===== src/rtl/pwm4sdr_pkg.sv =====
// Shared constants and state encoding for the PWM encoder/decoder family.
// Sample width, mid-scale offset and the two-state FSM encoding.
package pwm4sdr_pkg;

   localparam int SAMPLE_W      = 16;
   localparam int SAMPLE_OFFSET = 32768;

   typedef enum logic {
      IDLE = 1'b0,
      RUN  = 1'b1
   } state_t;

endpackage


===== src/rtl/pwm_duty_map.sv =====
// Signed sample to PWM duty map, with optional runt-pulse deadband clamp.
// Clamp present only when PWM_ENC_DEADBAND_EN is defined.
module pwm_duty_map
   import pwm4sdr_pkg::*;
#(
   parameter int PERIOD_LOG2 = 8,
   parameter int MIN_PULSE   = 4
) (
   input  logic [SAMPLE_W-1:0]  sample,
   output logic [PERIOD_LOG2:0] duty
);

   localparam int DW    = PERIOD_LOG2 + 1;
   localparam int SHIFT = SAMPLE_W - PERIOD_LOG2;

   logic [SAMPLE_W-1:0] offs;
   logic [DW-1:0]       raw;

   // offset binary: adding mid-scale maps -32768..32767 onto 0..65535
   assign offs = sample + SAMPLE_W'(SAMPLE_OFFSET);
   assign raw  = DW'(offs >> SHIFT);

`ifdef PWM_ENC_DEADBAND_EN
   localparam logic [DW-1:0] FULL   = DW'(2**PERIOD_LOG2);
   localparam logic [DW-1:0] MINP   = DW'(MIN_PULSE);
   localparam logic [DW-1:0] HI_LIM = FULL - MINP;

   // snap too-narrow high or low pulses to fully off or fully on
   always_comb begin
      duty = raw;
      if (raw < MINP)
         duty = '0;
      else if (raw > HI_LIM)
         duty = FULL;
   end
`else
   assign duty = raw;
`endif

endmodule


===== src/rtl/pwm_encoder.sv =====
// Sample stream to fixed-period PWM encoder for the SDR TX chain.
// Optional deadband clamp enabled by defining PWM_ENC_DEADBAND_EN.
module pwm_encoder
   import pwm4sdr_pkg::*;
#(
   parameter int PERIOD_LOG2 = 8,
   parameter int AMPLITUDE   = 8192,
   parameter int MIN_PULSE   = 4
) (
   input  logic                clock,
   input  logic                reset_n,
   input  logic [SAMPLE_W-1:0] sample_in,
   input  logic                sample_valid,
   output logic                sample_ready,
   output logic [SAMPLE_W-1:0] pwm_out,
   output logic                pwm_level,
   output logic                period_start,
   output logic                underrun
);

   localparam int DW = PERIOD_LOG2 + 1;
   localparam logic [SAMPLE_W-1:0] AMP_POS = SAMPLE_W'(AMPLITUDE);
   localparam logic [SAMPLE_W-1:0] AMP_NEG = SAMPLE_W'(-AMPLITUDE);

   state_t                 state;
   state_t                 state_next;
   logic [PERIOD_LOG2-1:0] counter;
   logic                   pend_full;
   logic [DW-1:0]          pend_duty;
   logic [DW-1:0]          duty_active;
   logic [DW-1:0]          duty_map;
   logic                   boundary;
   logic                   xfer;
   logic                   level_next;

   pwm_duty_map #(
      .PERIOD_LOG2 (PERIOD_LOG2),
      .MIN_PULSE   (MIN_PULSE)
   ) u_map (
      .sample (sample_in),
      .duty   (duty_map)
   );

   assign boundary     = (state == RUN) && (counter == '1);
   assign sample_ready = !pend_full || boundary;
   assign xfer         = sample_valid && sample_ready;
   assign level_next   = {1'b0, counter} < duty_active;

   // FSM state register
   always_ff @(posedge clock or negedge reset_n) begin
      if (!reset_n)
         state <= IDLE;
      else
         state <= state_next;
   end

   // leave IDLE on the first accepted sample; RUN is sticky
   always_comb begin
      state_next = state;
      unique case (state)
         IDLE: if (xfer) state_next = RUN;
         RUN:  state_next = RUN;
      endcase
   end

   // period counter, active duty and one-entry pending slot
   always_ff @(posedge clock or negedge reset_n) begin
      if (!reset_n) begin
         counter     <= '0;
         pend_full   <= 1'b0;
         pend_duty   <= '0;
         duty_active <= '0;
      end else if (state == IDLE) begin
         counter <= '0;
         if (xfer)
            duty_active <= duty_map;
      end else begin
         counter <= counter + 1'b1;
         if (boundary) begin
            if (pend_full)
               duty_active <= pend_duty;
            pend_full <= xfer;
         end else if (xfer) begin
            pend_full <= 1'b1;
         end
         if (xfer)
            pend_duty <= duty_map;
      end
   end

   // registered output stage
   always_ff @(posedge clock or negedge reset_n) begin
      if (!reset_n) begin
         pwm_level    <= 1'b0;
         pwm_out      <= '0;
         period_start <= 1'b0;
         underrun     <= 1'b0;
      end else if (state == RUN) begin
         pwm_level    <= level_next;
         pwm_out      <= level_next ? AMP_POS : AMP_NEG;
         period_start <= (counter == '0);
         underrun     <= boundary && !pend_full;
      end else begin
         pwm_level    <= 1'b0;
         pwm_out      <= '0;
         period_start <= 1'b0;
         underrun     <= 1'b0;
      end
   end

endmodule

===== config.mk =====
export PLATFORM = ihp-sg13g2
export DESIGN_NAME = pwm_encoder
export DESIGN_NICKNAME = d
export VERILOG_FILES = /design/src/rtl/pwm4sdr_pkg.sv /design/src/rtl/pwm_duty_map.sv /design/src/rtl/pwm_encoder.sv
export SDC_FILE = /design/constraint.sdc
export NUM_CORES = 1
export LEC_CHECK = 0
export BUFFER_PORTS_ARGS = -buffer_cell sg13g2_buf_2
export CELL_PAD_IN_SITES_DETAIL_PLACEMENT = 1
export CELL_PAD_IN_SITES_GLOBAL_PLACEMENT = 1
export CORE_AREA = 30 30 119 122
export CTS_BUF_LIST = sg13g2_buf_4
export DETAILED_ROUTE_END_ITERATION = 7
export DIE_AREA = 0 0 149 152
export GPL_TIMING_DRIVEN = 0
export PLACE_DENSITY_LB_ADDON = 0.1
export SLEW_MARGIN = 15
export SYNTH_ARGS = -nofsm -noshare
export SYNTH_HDL_FRONTEND = slang
export SYNTH_SLANG_ARGS = --single-unit

===== constraint.sdc =====
create_clock -name clock -period 1.9 [get_ports clock]
set_clock_uncertainty 0.15 [all_clocks]
set_input_delay 0.38 -clock clock [delete_from_list [all_inputs] [get_ports clock]]
set_output_delay 0.38 -clock clock [all_outputs]
set_load 0.01 [all_outputs]

==> results by stage, run 1 <==
Setup path:
- The setup path with the least slack is of type reg2out.
- The sort of element at the start of the critical path is a flop.
- The worst setup path is captured at an output pin.
- Traced cell by cell, the critical path runs through nand4_1 > or3_2 > or2_1 > nand2_1 > buf_2.
- STA puts the critical path data required time at 1.37 ns.
- Along the worst path, the maximum fanout reaches 6.
- The arrival time at the worst endpoint is 1.18 ns.
- The critical path's largest stage delay is 0.25 ns.
- The cell with the largest stage delay on the worst path is sg13g2_dfrbpq_1.

Clock network:
- Post-CTS repair changed the size of 0 cells.
- The clock passes through at most 2 buffers.
- The clock reaches the later pin of the worst-skew pair after approximately 0.23 ns.
- For this design, the sink count on the clock tree is 31.
- The number of buffers inserted for hold repair after clock tree synthesis is 0.
- The number of setup buffers added after CTS is 1.
- The root buffer cell is sg13g2_buf_4.
- The number of levels in the clock H-tree is 3.
- After clock tree synthesis, the clock-pin slew on the worst setup and hold paths is approximately 0.040 ns.
- The CTS tree is built.
- The total CTS buffers is 9.

Synth:
- Of the total synthesized cell area, the portion taken by AND, OR, NAND and NOR gates is 0.197.
- The post-synthesis sequential element count is 31.
- The synthesized area per cell is 16.5 sq um.
- The netlist area before placement is 2690 sq um.
- For this run, the number of Yosys warnings is 1.
- The xor and xnor fraction of the mapped netlist area is 0.0377.
- The combinational family with the most area after synthesis is simple AND/OR/NAND/NOR gates.
- The post-synthesis instance total is 163.
- The count of unique library cells instantiated by Yosys is 24.
- The post-synthesis mux area share is 0.
- The compound-cell area share of the yosys netlist is 0.109.
- The commonest register cell after synthesis is sg13g2_dfrbpq_1.
- The fraction of the yosys area taken by sequential cells is 0.564.

Final layout:
- For this run, the post-layout net count is roughly 230.
- The area used by multi-input combinational logic is 925 sq um.
- The number of antenna diodes in the final layout is 0.
- The number of fill cells in the layout is 578.
- The proportion of layout cells with a drive suffix above 1 is 0.147.
- The leading cell type in the layout, fill and taps excluded is sg13g2_dfrbpq_1.
- The sequential cells in the finished layout cover a total of about 1500 sq um.
- The area growth from synthesis to layout is 16.4%.
- Leaving out fill and tap cells, the most frequent cells in the layout are sg13g2_dfrbpq_1 (31), sg13g2_buf_1 (24), sg13g2_nor2_1 (23).

Min path:
- The worst min-delay path category is reg2reg.

STA:
- Adding up every negative setup slack in the final design gives 0 ns.
- The slew at the pin closest to its max-slew limit is approximately 0.24 ns.
- Dividing the final minimum period by the clock period gives 0.900.
- The number of setup violations in the final report is 0.
- For this run, the top clock speed supported by timing is 585 MHz.
- The number of max-fanout violations in the final report is 0.
- The relative slew slack is 0.903.
- The count of pins over their slew limit is 0.
- Setup repair after global routing left no endpoint under its margin.
- The worst path needs 1.71 ns of the cycle, external delays included.
- The number of hold violations in the final report is 0.
- Final hold analysis gives a worst-case slack of 0.126 ns.

Power and ir drop:
- Power spread over the standard cell area amounts to 377 nW/um^2.
- The design internal power is between 0.001 and 0.0015 W.
- In this run the power spent charging and discharging nets is 0.000178 W.
- The relative contribution of sequential cells to total power is 0.692.
- Of the total power, the share spent switching nets is 0.151.
- In this run the static leakage power is 299 nW.
- VDD sags by at most 0.00391 V.
- The share of power burned in combinational logic is 0.027.
- The proportion of power drawn by the clock network is 0.281.

Global route:
- The number of global-route vias before repair came to 1,276.
- The first-pass GRT wire length is 8500 um.
- Across every metal layer, demand over resource in global routing totals 0.0352.
- The largest net degree at the start of global routing is 9.
- The initial antenna violation count is 0.
- For this run the aggregate overflow at the end of global routing stands at 0.

Floorplanning:
- The number of cell rows is 24.
- The floorplan step defined a core boundary enclosing 8010 sq um.
- In this run the vertical extent of the chip is 152 um.
- Across the placement rows, the number of tap cells is 0.
- The die area is 22,600 sq um.
- 39 I/O pins were placed.
- The initial utilization of the core area, before any placement, comes to 0.336.
- The die extent in x is between 100 and 150 um.

Route:
- The number of DRC markers in iteration 0 is 48.
- The detailed-router iteration count before antenna repair is 4.
- Wires add up to 5570 um.
- After detailed routing, the number of remaining DRC violations is 0.
- The via density per instance is 5.53.
- The residual antenna-violating net count after detailed routing is 0.
- The routed wire length per instance is ~26 um.
- The via count of the routed design is 1,167.

Run:
- Across the run, the number of max-cap violations was 0.

Placed design:
- The half-perimeter wire length of the detailed placement result is 4400 um.
- The count of port buffers added during placement is 17.
- Routability-driven placement finished with a final weighted congestion of 0.512.

Outcome:
- The run finished with clean final reports.
-- final cells by class --
cell class              count  area share
multi-input cells          95       0.295
flip-flops and latches     31       0.484
plain buffers              16      0.0422
repair buffers             26      0.0700
clock buffers               9      0.0417
clock inverters             1     0.00174
tie cells                  13      0.0301
inverters                  20      0.0347
-- through the flow --
step           instance area (sq um)  worst slack (ns)  total power, W  std cells   util
6_report                        3140             0.191         0.00118        211  0.391
2_1_floorplan                   2780             0.475        0.000837        175      -
5_1_grt                         3140            0.0580         0.00122        211  0.391
4_1_cts                         3140             0.176         0.00119        211  0.391
3_3_place_gp                    2930             0.248        0.000853        192  0.366
3_5_place_dp                    2990            0.0824        0.000856        200  0.373
-- per-layer routing --
metal,vias up,global-route usage,wire length [um]
Metal3,7,0.0589,2600
Metal1,635,-,-
Metal5,-,0,0
Metal4,0,0,21
Metal2,525,0.0842,2950
-- worst paths after layout --
path,start,end,slack [ns],cells past startpoint
worst min register to register,state$_DFF_PN0_,pwm_out[13]$_DFF_PN0_,0.13,0
worst max register to register,counter[0]$_DFF_PN0_,pend_duty[5]$_DFFE_PN0P_,0.27,7
max in group asynchronous,reset_n,pend_duty[5]$_DFFE_PN0P_,0.99,3
worst min-delay path,state$_DFF_PN0_,pwm_out[13]$_DFF_PN0_,0.13,0
min in group asynchronous,reset_n,underrun$_DFF_PN0_,0.53,3
worst max-delay path,counter[0]$_DFF_PN0_,sample_ready,0.19,5
-- Yosys cell counts (all sizes together) (2+ instances only) --
library cell,count,area (sq um)
xnor2,5,72.6
nor4,3,32.7
nand2,14,102
o21ai,8,72.6
buf,16,132
nor2,24,178
or2,2,18.1
dfrbpq,31,1520
nand3,5,45.4
inv,20,109
a221oi,11,160
a21oi,5,50.8
xor2,2,29.0
nand2b,10,90.7
-- sequential cells by signal (all words and copies together), names as in the netlist --
signal,flops
pwm_out,2
duty_active,8
pend_full,1
period_start,1
underrun,1
pend_duty,8
pwm_level,1
state,1
counter,8
-- kinds of logic after synthesis --
family | count (synthesis)
buf+inv | 36
other cells | 1
flops | 31
compound gates | 25
simple gates | 63
xor+xnor | 7
-- power by group through the flow --
stage | registers [W] | clock network [W] | logic (W)
3_5_place_dp | 0.000826 | 0 | 0.0000297
6_report | 0.000818 | 0.000332 | 0.0000320
4_1_cts | 0.000818 | 0.000339 | 0.0000297
2_1_floorplan | 0.000827 | 0 | 0.0000106
5_1_grt | 0.000817 | 0.000369 | 0.0000360
3_3_place_gp | 0.000826 | 0 | 0.0000266
-- critical path, delay by kind of cell (launching register included) --
family / cells / cell delay, ns
buffers and inverters: 1 / 0.09
flip-flops: 1 / 0.25
AND/OR/NAND/NOR: 4 / 0.62
Power figures use the tool's default switching activity.
==> run 2, diff against run 1 <==
--- a/config.mk
+++ b/config.mk
@@ -8,10 +8,10 @@
 export BUFFER_PORTS_ARGS = -buffer_cell sg13g2_buf_2
 export CELL_PAD_IN_SITES_DETAIL_PLACEMENT = 1
 export CELL_PAD_IN_SITES_GLOBAL_PLACEMENT = 1
-export CORE_AREA = 30 30 119 122
+export CORE_AREA = 22 22 111 114
 export CTS_BUF_LIST = sg13g2_buf_4
 export DETAILED_ROUTE_END_ITERATION = 7
-export DIE_AREA = 0 0 149 152
+export DIE_AREA = 0 0 133 136
 export GPL_TIMING_DRIVEN = 0
 export PLACE_DENSITY_LB_ADDON = 0.1
 export SLEW_MARGIN = 15
==> results by stage, run 2 (synthesis gave the netlist of run 1 again) <==
Clock network:
- TritonCTS built the clock tree.
- The clock-pin slew reported for the worst setup and hold paths after clock tree synthesis was 0.04 ns (about the same).
- The clock sink count came to 31 (unchanged).
- The total CTS buffers is 9 (unchanged).
- The clock latency of the later-clocked register in the worst-skew pair came to 0.22 ns (about the same).
- The number of setup buffers added after CTS is 1 (unchanged).
- The number of buffers inserted for hold repair after clock tree synthesis was 0 (unchanged).
- The quantity of gates resized following cts is 0 (unchanged).
- The root buffer cell is sg13g2_buf_4.
- The largest buffer count on any clock path was 2 (unchanged).
- The number of levels in the clock H-tree is 3 (unchanged).

Power and ir drop:
- The static leakage power is 302 nW (+0.92%).
- The power density relative to cell area came to 376 nW/um^2 (-0.26%).
- The highest ir drop seen on vdd is 0.00319 V (-19%).

Final layout:
- The filler-free cell count of the finished design is 211 (unchanged).
- The leading cell type in the layout, fill and taps excluded is sg13g2_dfrbpq_1.
- The final net count was 231 (unchanged).
- The area growth from synthesis to layout is 16.4% (unchanged).
- The largest registers in the layout are counter (8), duty_active (8), pend_duty (8).
- The number of antenna repair diodes is 0 (unchanged).
- The top cell types in the final layout, fill and taps aside, are sg13g2_dfrbpq_1 (31), sg13g2_buf_1 (24), sg13g2_nor2_1 (23).
- The proportion of layout cells with a drive suffix above 1 came to 0.147 (unchanged).

Floorplanning:
- The die area was 18,100 sq um (-20%).
- The vertical die dimension is 136 um (-11%).
- The effective utilization at floorplan came to 0.334 (-0.00182).
- The number of cell rows is 24 (unchanged).
- The standard cell core area is 8060 sq um (+0.54%).
- The top-level port count came to 39 (unchanged).
- The number of tap cells added at floorplan is 0 (unchanged).
- The die extent in x is 133 um (-11%).

STA:
- The worst hold slack across all endpoints came to 0.119 ns (-0.00692 ns).
- The maximum operating frequency was 578 MHz (-1.2%).
- The number of setup violations in the final report is 0 (unchanged).
- Setup repair after global routing left no endpoint under its margin.
- The share of the clock period used by the worst path after layout came to 0.910 (+0.0105).
- The slew at the pin closest to its max-slew limit is 0.255 ns (+0.0120 ns).
- The number of max-fanout violations in the final report was 0 (unchanged).
- The final sum of negative setup slack is 0 ns (unchanged).
- The final worst setup slack is 0.171 ns (-0.0199 ns).
- The number of hold violations in the final report is 0 (unchanged).
- The relative slew slack is 0.898 (-0.00477).
- The clock period minus worst slack is 1.73 ns (+0.0199 ns).
- The count of pins over their slew limit came to 0 (unchanged).

Route:
- The via count of the routed design is 1,179 (+1.0%).
- The via density per instance is 5.59 (+1.0%).
- The total wire length is 5370 um (-3.6%).
- The routed wire length per instance came to 25.5 um (-3.6%).
- The number of DRC markers in iteration 0 is 68 (+42%).
- The detailed-router iteration count before antenna repair is 4 (unchanged).
- The number of remaining DRC errors is 0 (unchanged).
- The residual antenna-violating net count after detailed routing is 0 (unchanged).

Placed design:
- The half-perimeter wire length of the detailed placement result came to 4110 um (-6.5%).
- The count of port buffers added during placement is 17 (unchanged).
- The post-placement worst setup slack was 0.0749 ns (-0.00748 ns).
- The final RePlAce weighted congestion is 0.506 (-1.1%).
- The number of placed cells counting well taps is 200 (unchanged).

Min path:
- The min-delay analysis places its worst path in the category reg2reg.
- The number of stages on the worst hold path is 0 (unchanged).

Setup path:
- The largest driver fanout on the critical path is 6 (unchanged).
- The path depth of the worst reg2reg path is 7 (unchanged).
- Broken down by cell family, the worst path's largest delay share belongs to simple AND/OR/NAND/NOR gates.
- The kind of critical path is reg2out.
- The critical path's largest stage delay was 0.26 ns (about the same).
- The worst setup path is captured at an output pin.
- The register-to-register setup slack is 0.24 ns (-0.03 ns).
- The cell with the largest stage delay on the worst path is sg13g2_dfrbpq_1.
- The launch point of the worst path is counter[2]$_DFF_PN0_.
- Following the worst setup path forward leads to its endpoint at sample_ready.
- The arrival time at the worst endpoint is 1.20 ns (+0.02 ns).
- STA classifies the critical path startpoint as a flop.
- The critical path required time was 1.37 ns (about the same).
- The critical path goes through nand4_1 > or3_2 > or2_1 > nand2_1 > buf_2.
- The capture instance of the worst register-to-register path is pend_duty[6]$_DFFE_PN0P_.
- The startpoint identified for the worst register-to-register timing path is counter[2]$_DFF_PN0_.
- The path length in cells of the critical path is 5 (unchanged).
- The total buffers and inverters traversed by the critical path is 1 (unchanged).

Global route:
- The initial antenna violation count is 0 (unchanged).
- The largest net degree at the start of global routing is 9 (unchanged).
- The total overflow reported by the global router is 0 (unchanged).
- The first-pass GRT wire length is 8340 um (-1.9%).
- The total global routing track utilization is 0.0442 (+0.00903).
- The number of global-route vias before repair was 1,263 (-1.0%).

Outcome:
- The run finished with clean final reports.

Run:
- The max-cap violation count was 0 (unchanged).
[run 2: cell counts in the layout (fill, tap and decap cells not counted)]
No cell type changed its count.
[run 2: area by class of cell]
type | instances | area (sq um)
clock buffers | 9 | 131
plain buffers | 16 | 132
clock inverters | 1 | 5.44
tie cells | 13 | 94.3
inverters | 20 | 109
repair buffers | 26 | 220
flip-flops and latches | 31 | 1520
multi-input cells | 95 | 925
fillers | 592 | 4920
[run 2: how the worst min path moves through the flow]
stage	start	end	slack, ns
3_5_place_dp	state$_DFF_PN0_	pwm_out[13]$_DFF_PN0_	0.11
2_1_floorplan	state$_DFF_PN0_	pwm_out[13]$_DFF_PN0_	0.08
5_1_grt	state$_DFF_PN0_	pwm_out[13]$_DFF_PN0_	0.13
6_report	state$_DFF_PN0_	pwm_out[13]$_DFF_PN0_	0.12
3_3_place_gp	state$_DFF_PN0_	pwm_out[13]$_DFF_PN0_	0.11
4_1_cts	state$_DFF_PN0_	pwm_out[13]$_DFF_PN0_	0.12
[run 2: layer usage]
layer	wire length [um]	vias to the layer above	part of all wire	global-route usage
Metal1	-	641	-	-
Metal2	2830	525	0.53	0.106
Metal3	2500	13	0.47	0.0754
Metal4	43	0	0.0080	0
Metal5	0	-	0	0
[run 2: stage by stage]
step	utilization	area [sq um]	power [W]
after floorplan	-	2780	0.000837
after global placement	0.364	2930	0.000853
after detailed placement	0.371	2990	0.000857
after CTS	0.389	3140	0.00119
after global routing	0.389	3140	0.00122
final	0.389	3140	0.00118
[run 2: report_power, final]
part	switching [W]	total, W	internal, W
logic	0.0000208	0.0000318	0.0000109
clock network	0.000154	0.000329	0.000174
registers	0	0.000818	0.000818
==> run 3, diff against run 2 <==
--- a/config.mk
+++ b/config.mk
@@ -5,13 +5,14 @@
 export SDC_FILE = /design/constraint.sdc
 export NUM_CORES = 1
 export LEC_CHECK = 0
-export BUFFER_PORTS_ARGS = -buffer_cell sg13g2_buf_2
 export CELL_PAD_IN_SITES_DETAIL_PLACEMENT = 1
 export CELL_PAD_IN_SITES_GLOBAL_PLACEMENT = 1
 export CORE_AREA = 22 22 111 114
 export CTS_BUF_LIST = sg13g2_buf_4
+export CTS_CLUSTER_SIZE = 6
 export DETAILED_ROUTE_END_ITERATION = 7
 export DIE_AREA = 0 0 133 136
+export DONT_BUFFER_PORTS = 1
 export GPL_TIMING_DRIVEN = 0
 export PLACE_DENSITY_LB_ADDON = 0.1
 export SLEW_MARGIN = 15
==> results by stage, run 3 (synthesis gave the netlist of run 1 again) <==
Outcome:
- The flow ran to the end, and the final reports show no timing, DRC or antenna violations.

Clock network:
- TritonCTS built the clock tree.
- The clock-pin slew reported for the worst setup and hold paths after clock tree synthesis is 0.04 ns (about the same).
- The largest buffer count on any clock path is 2 (unchanged).
- The total CTS buffers is 9 (unchanged).
- The quantity of gates resized following cts is 0 (unchanged).
- The number of levels in the clock H-tree is 3 (unchanged).
- The number of buffers inserted for hold repair after clock tree synthesis is 0 (unchanged).
- The clock latency of the later-clocked register in the worst-skew pair is 0.22 ns (about the same).
- The cell sitting at the root of the clock tree is a sg13g2_buf_4.
- The clock sink count is 31 (unchanged).
- The number of setup buffers added after CTS is 0 (-1).

Route:
- The routed wire length per instance was 26.6 um (+4.5%).
- The total wire length is 5080 um (-5.4%).
- The via density per instance was 5.63 (+0.82%).
- The residual antenna-violating net count after detailed routing is 0 (unchanged).
- The number of DRC markers in iteration 0 came to 72 (+5.9%).
- The number of remaining DRC errors is 0 (unchanged).
- The via count of the routed design came to 1,076 (-8.7%).
- The detailed-router iteration count before antenna repair is 4 (unchanged).

Power and ir drop:
- The static leakage power was 313 nW (+3.9%).
- The highest ir drop seen on vdd is 0.00267 V (-16%).
- The power density relative to cell area is 391 nW/um^2 (+4.1%).
- The post-layout total power was 0.00116 W (-1.7%).

Final layout:
- In the layout the commonest cells are sg13g2_dfrbpq_1 (31), sg13g2_nor2_1 (23), sg13g2_inv_1 (21).
- The proportion of layout cells with a drive suffix above 1 was 0.0785 (-0.0684).
- The finished layout cell area is 2960 sq um (-5.6%).
- The number of antenna repair diodes is 0 (unchanged).
- The leading cell type in the layout, fill and taps excluded is sg13g2_dfrbpq_1.
- The area growth from synthesis to layout is 9.97%.
- The area used by multi-input combinational logic is 925 sq um (unchanged).
- In the final layout, the registers with the most flip-flops are counter (8), duty_active (8), pend_duty (8).
- The final net count is 211 (-8.7%).
- The register area is 1520 sq um (unchanged).
- The number of fill cells in the layout is 575 (-2.9%).

STA:
- The number of hold violations in the final report is 0 (unchanged).
- The slew at the pin closest to its max-slew limit was 0.261 ns (+0.00686 ns).
- The number of setup violations in the final report is 0 (unchanged).
- The clock period minus worst slack is 1.64 ns (-0.0886 ns).
- The maximum operating frequency was 610 MHz (+5.4%).
- Setup repair after global routing left no endpoint under its margin.
- The relative slew slack is 0.896 (-0.00274).
- The final worst setup slack is 0.260 ns (+0.0886 ns).
- The count of pins over their slew limit was 0 (unchanged).
- The final sum of negative setup slack is 0 ns (unchanged).
- The number of max-fanout violations in the final report is 0 (unchanged).
- The share of the clock period used by the worst path after layout is 0.863 (-0.0467).

Setup path:
- The path depth of the worst reg2reg path was 8 (+1).
- The critical path required time came to 1.37 ns (about the same).
- Walking the worst path, the cells encountered are nand4_1 > buf_2 > or3_2 > or2_1 > nand2_1.
- The launch point of the worst path is counter[0]$_DFF_PN0_.
- The kind of critical path is reg2out.
- The launch point of the worst reg-to-reg path is counter[0]$_DFF_PN0_.
- The sort of element at the start of the critical path is a flop.
- The cell with the largest stage delay on the worst path is sg13g2_dfrbpq_1.
- The largest driver fanout on the critical path is 6 (unchanged).
- The critical path's largest stage delay came to 0.25 ns (about the same).
- The element type at the critical path end is an output pin.
- The arrival time at the worst endpoint is 1.11 ns (-0.09 ns).

Global route:
- The total overflow reported by the global router came to 0 (unchanged).
- The largest net degree at the start of global routing is 32 (+23).
- The first-pass GRT wire length is 8190 um (-1.8%).
- The total global routing track utilization is 0.0432 (-0.00102).
- The number of global-route vias before repair is 1,223 (-3.2%).
- The initial antenna violation count is 0 (unchanged).

Floorplanning:
- The number of tap cells added at floorplan is 0 (unchanged).
- The number of cell rows came to 24 (unchanged).
- The die area came to 18,100 sq um (unchanged).
- The die extent in x is 133 um (unchanged).
- The effective utilization at floorplan came to 0.334 (unchanged).
- The top-level port count is 39 (unchanged).
- The standard cell core area was 8060 sq um (unchanged).
- The vertical die dimension is 136 um (unchanged).

Run:
- The max-cap violation count is 0 (unchanged).

Min path:
- In this run the most critical hold path is launched from sample_in[15].
- The tightest min-delay check is of the in2reg type.
- The number of stages on the worst hold path is 1 (+1).

Placed design:
- The final RePlAce weighted congestion is 0.502 (-0.71%).
- The half-perimeter wire length of the detailed placement result came to 3800 um (-7.5%).
- The post-placement worst setup slack is 0.0711 ns (-0.00375 ns).
- The cell area after placement is 2800 sq um (-6.4%).
- The count of port buffers added during placement is 0 (-17).
[run 3: stage by stage]
stage                      util  hold slack (ns)  std cells
after floorplan               -           0.0819        175
after global placement    0.345            0.112        175
after detailed placement  0.348            0.113        178
after CTS                 0.365           0.0688        188
after global routing      0.368           0.0584        191
final                     0.368           0.0780        191
[run 3: layer usage]
layer	track usage	wire [um]
Metal2	0.111	2730
Metal5	0	0
Metal4	0	42
Metal3	0.0682	2310
[run 3: where the power goes]
group	total, W	internal, W	switching [W]
clock network	0.000327	0.000174	0.000152
logic	0.0000131	0.00000426	0.00000878
registers	0.000819	0.000819	0
total	0.00116	0.000997	0.000161
[run 3: worst paths after layout]
check	to	slack, ns
max	sample_ready	0.26
min	pend_duty[7]$_DFFE_PN0P_	0.08
max reg2reg	pend_duty[6]$_DFFE_PN0P_	0.28
min reg2reg	pwm_out[13]$_DFF_PN0_	0.12
max in group asynchronous	counter[4]$_DFF_PN0_	1.46
min in group asynchronous	pend_duty[7]$_DFFE_PN0P_	0.11
[run 3: layout make-up]
type	count	area share
Sequential cell	31	0.513
Multi-Input combinational cell	95	0.312
Buffer	16	0.0447
Clock buffer	9	0.0441
Inverter	20	0.0368
Tie cell	13	0.0319
Timing Repair Buffer	6	0.0153
Clock inverter	1	0.00184
[run 3: worst max-delay path, delay by kind of cell, from the launching register on]
family / cells / cell delay [ns]
buffers and inverters: 1 / 0.12
and+or+nand+nor: 4 / 0.52
DFF: 1 / 0.25
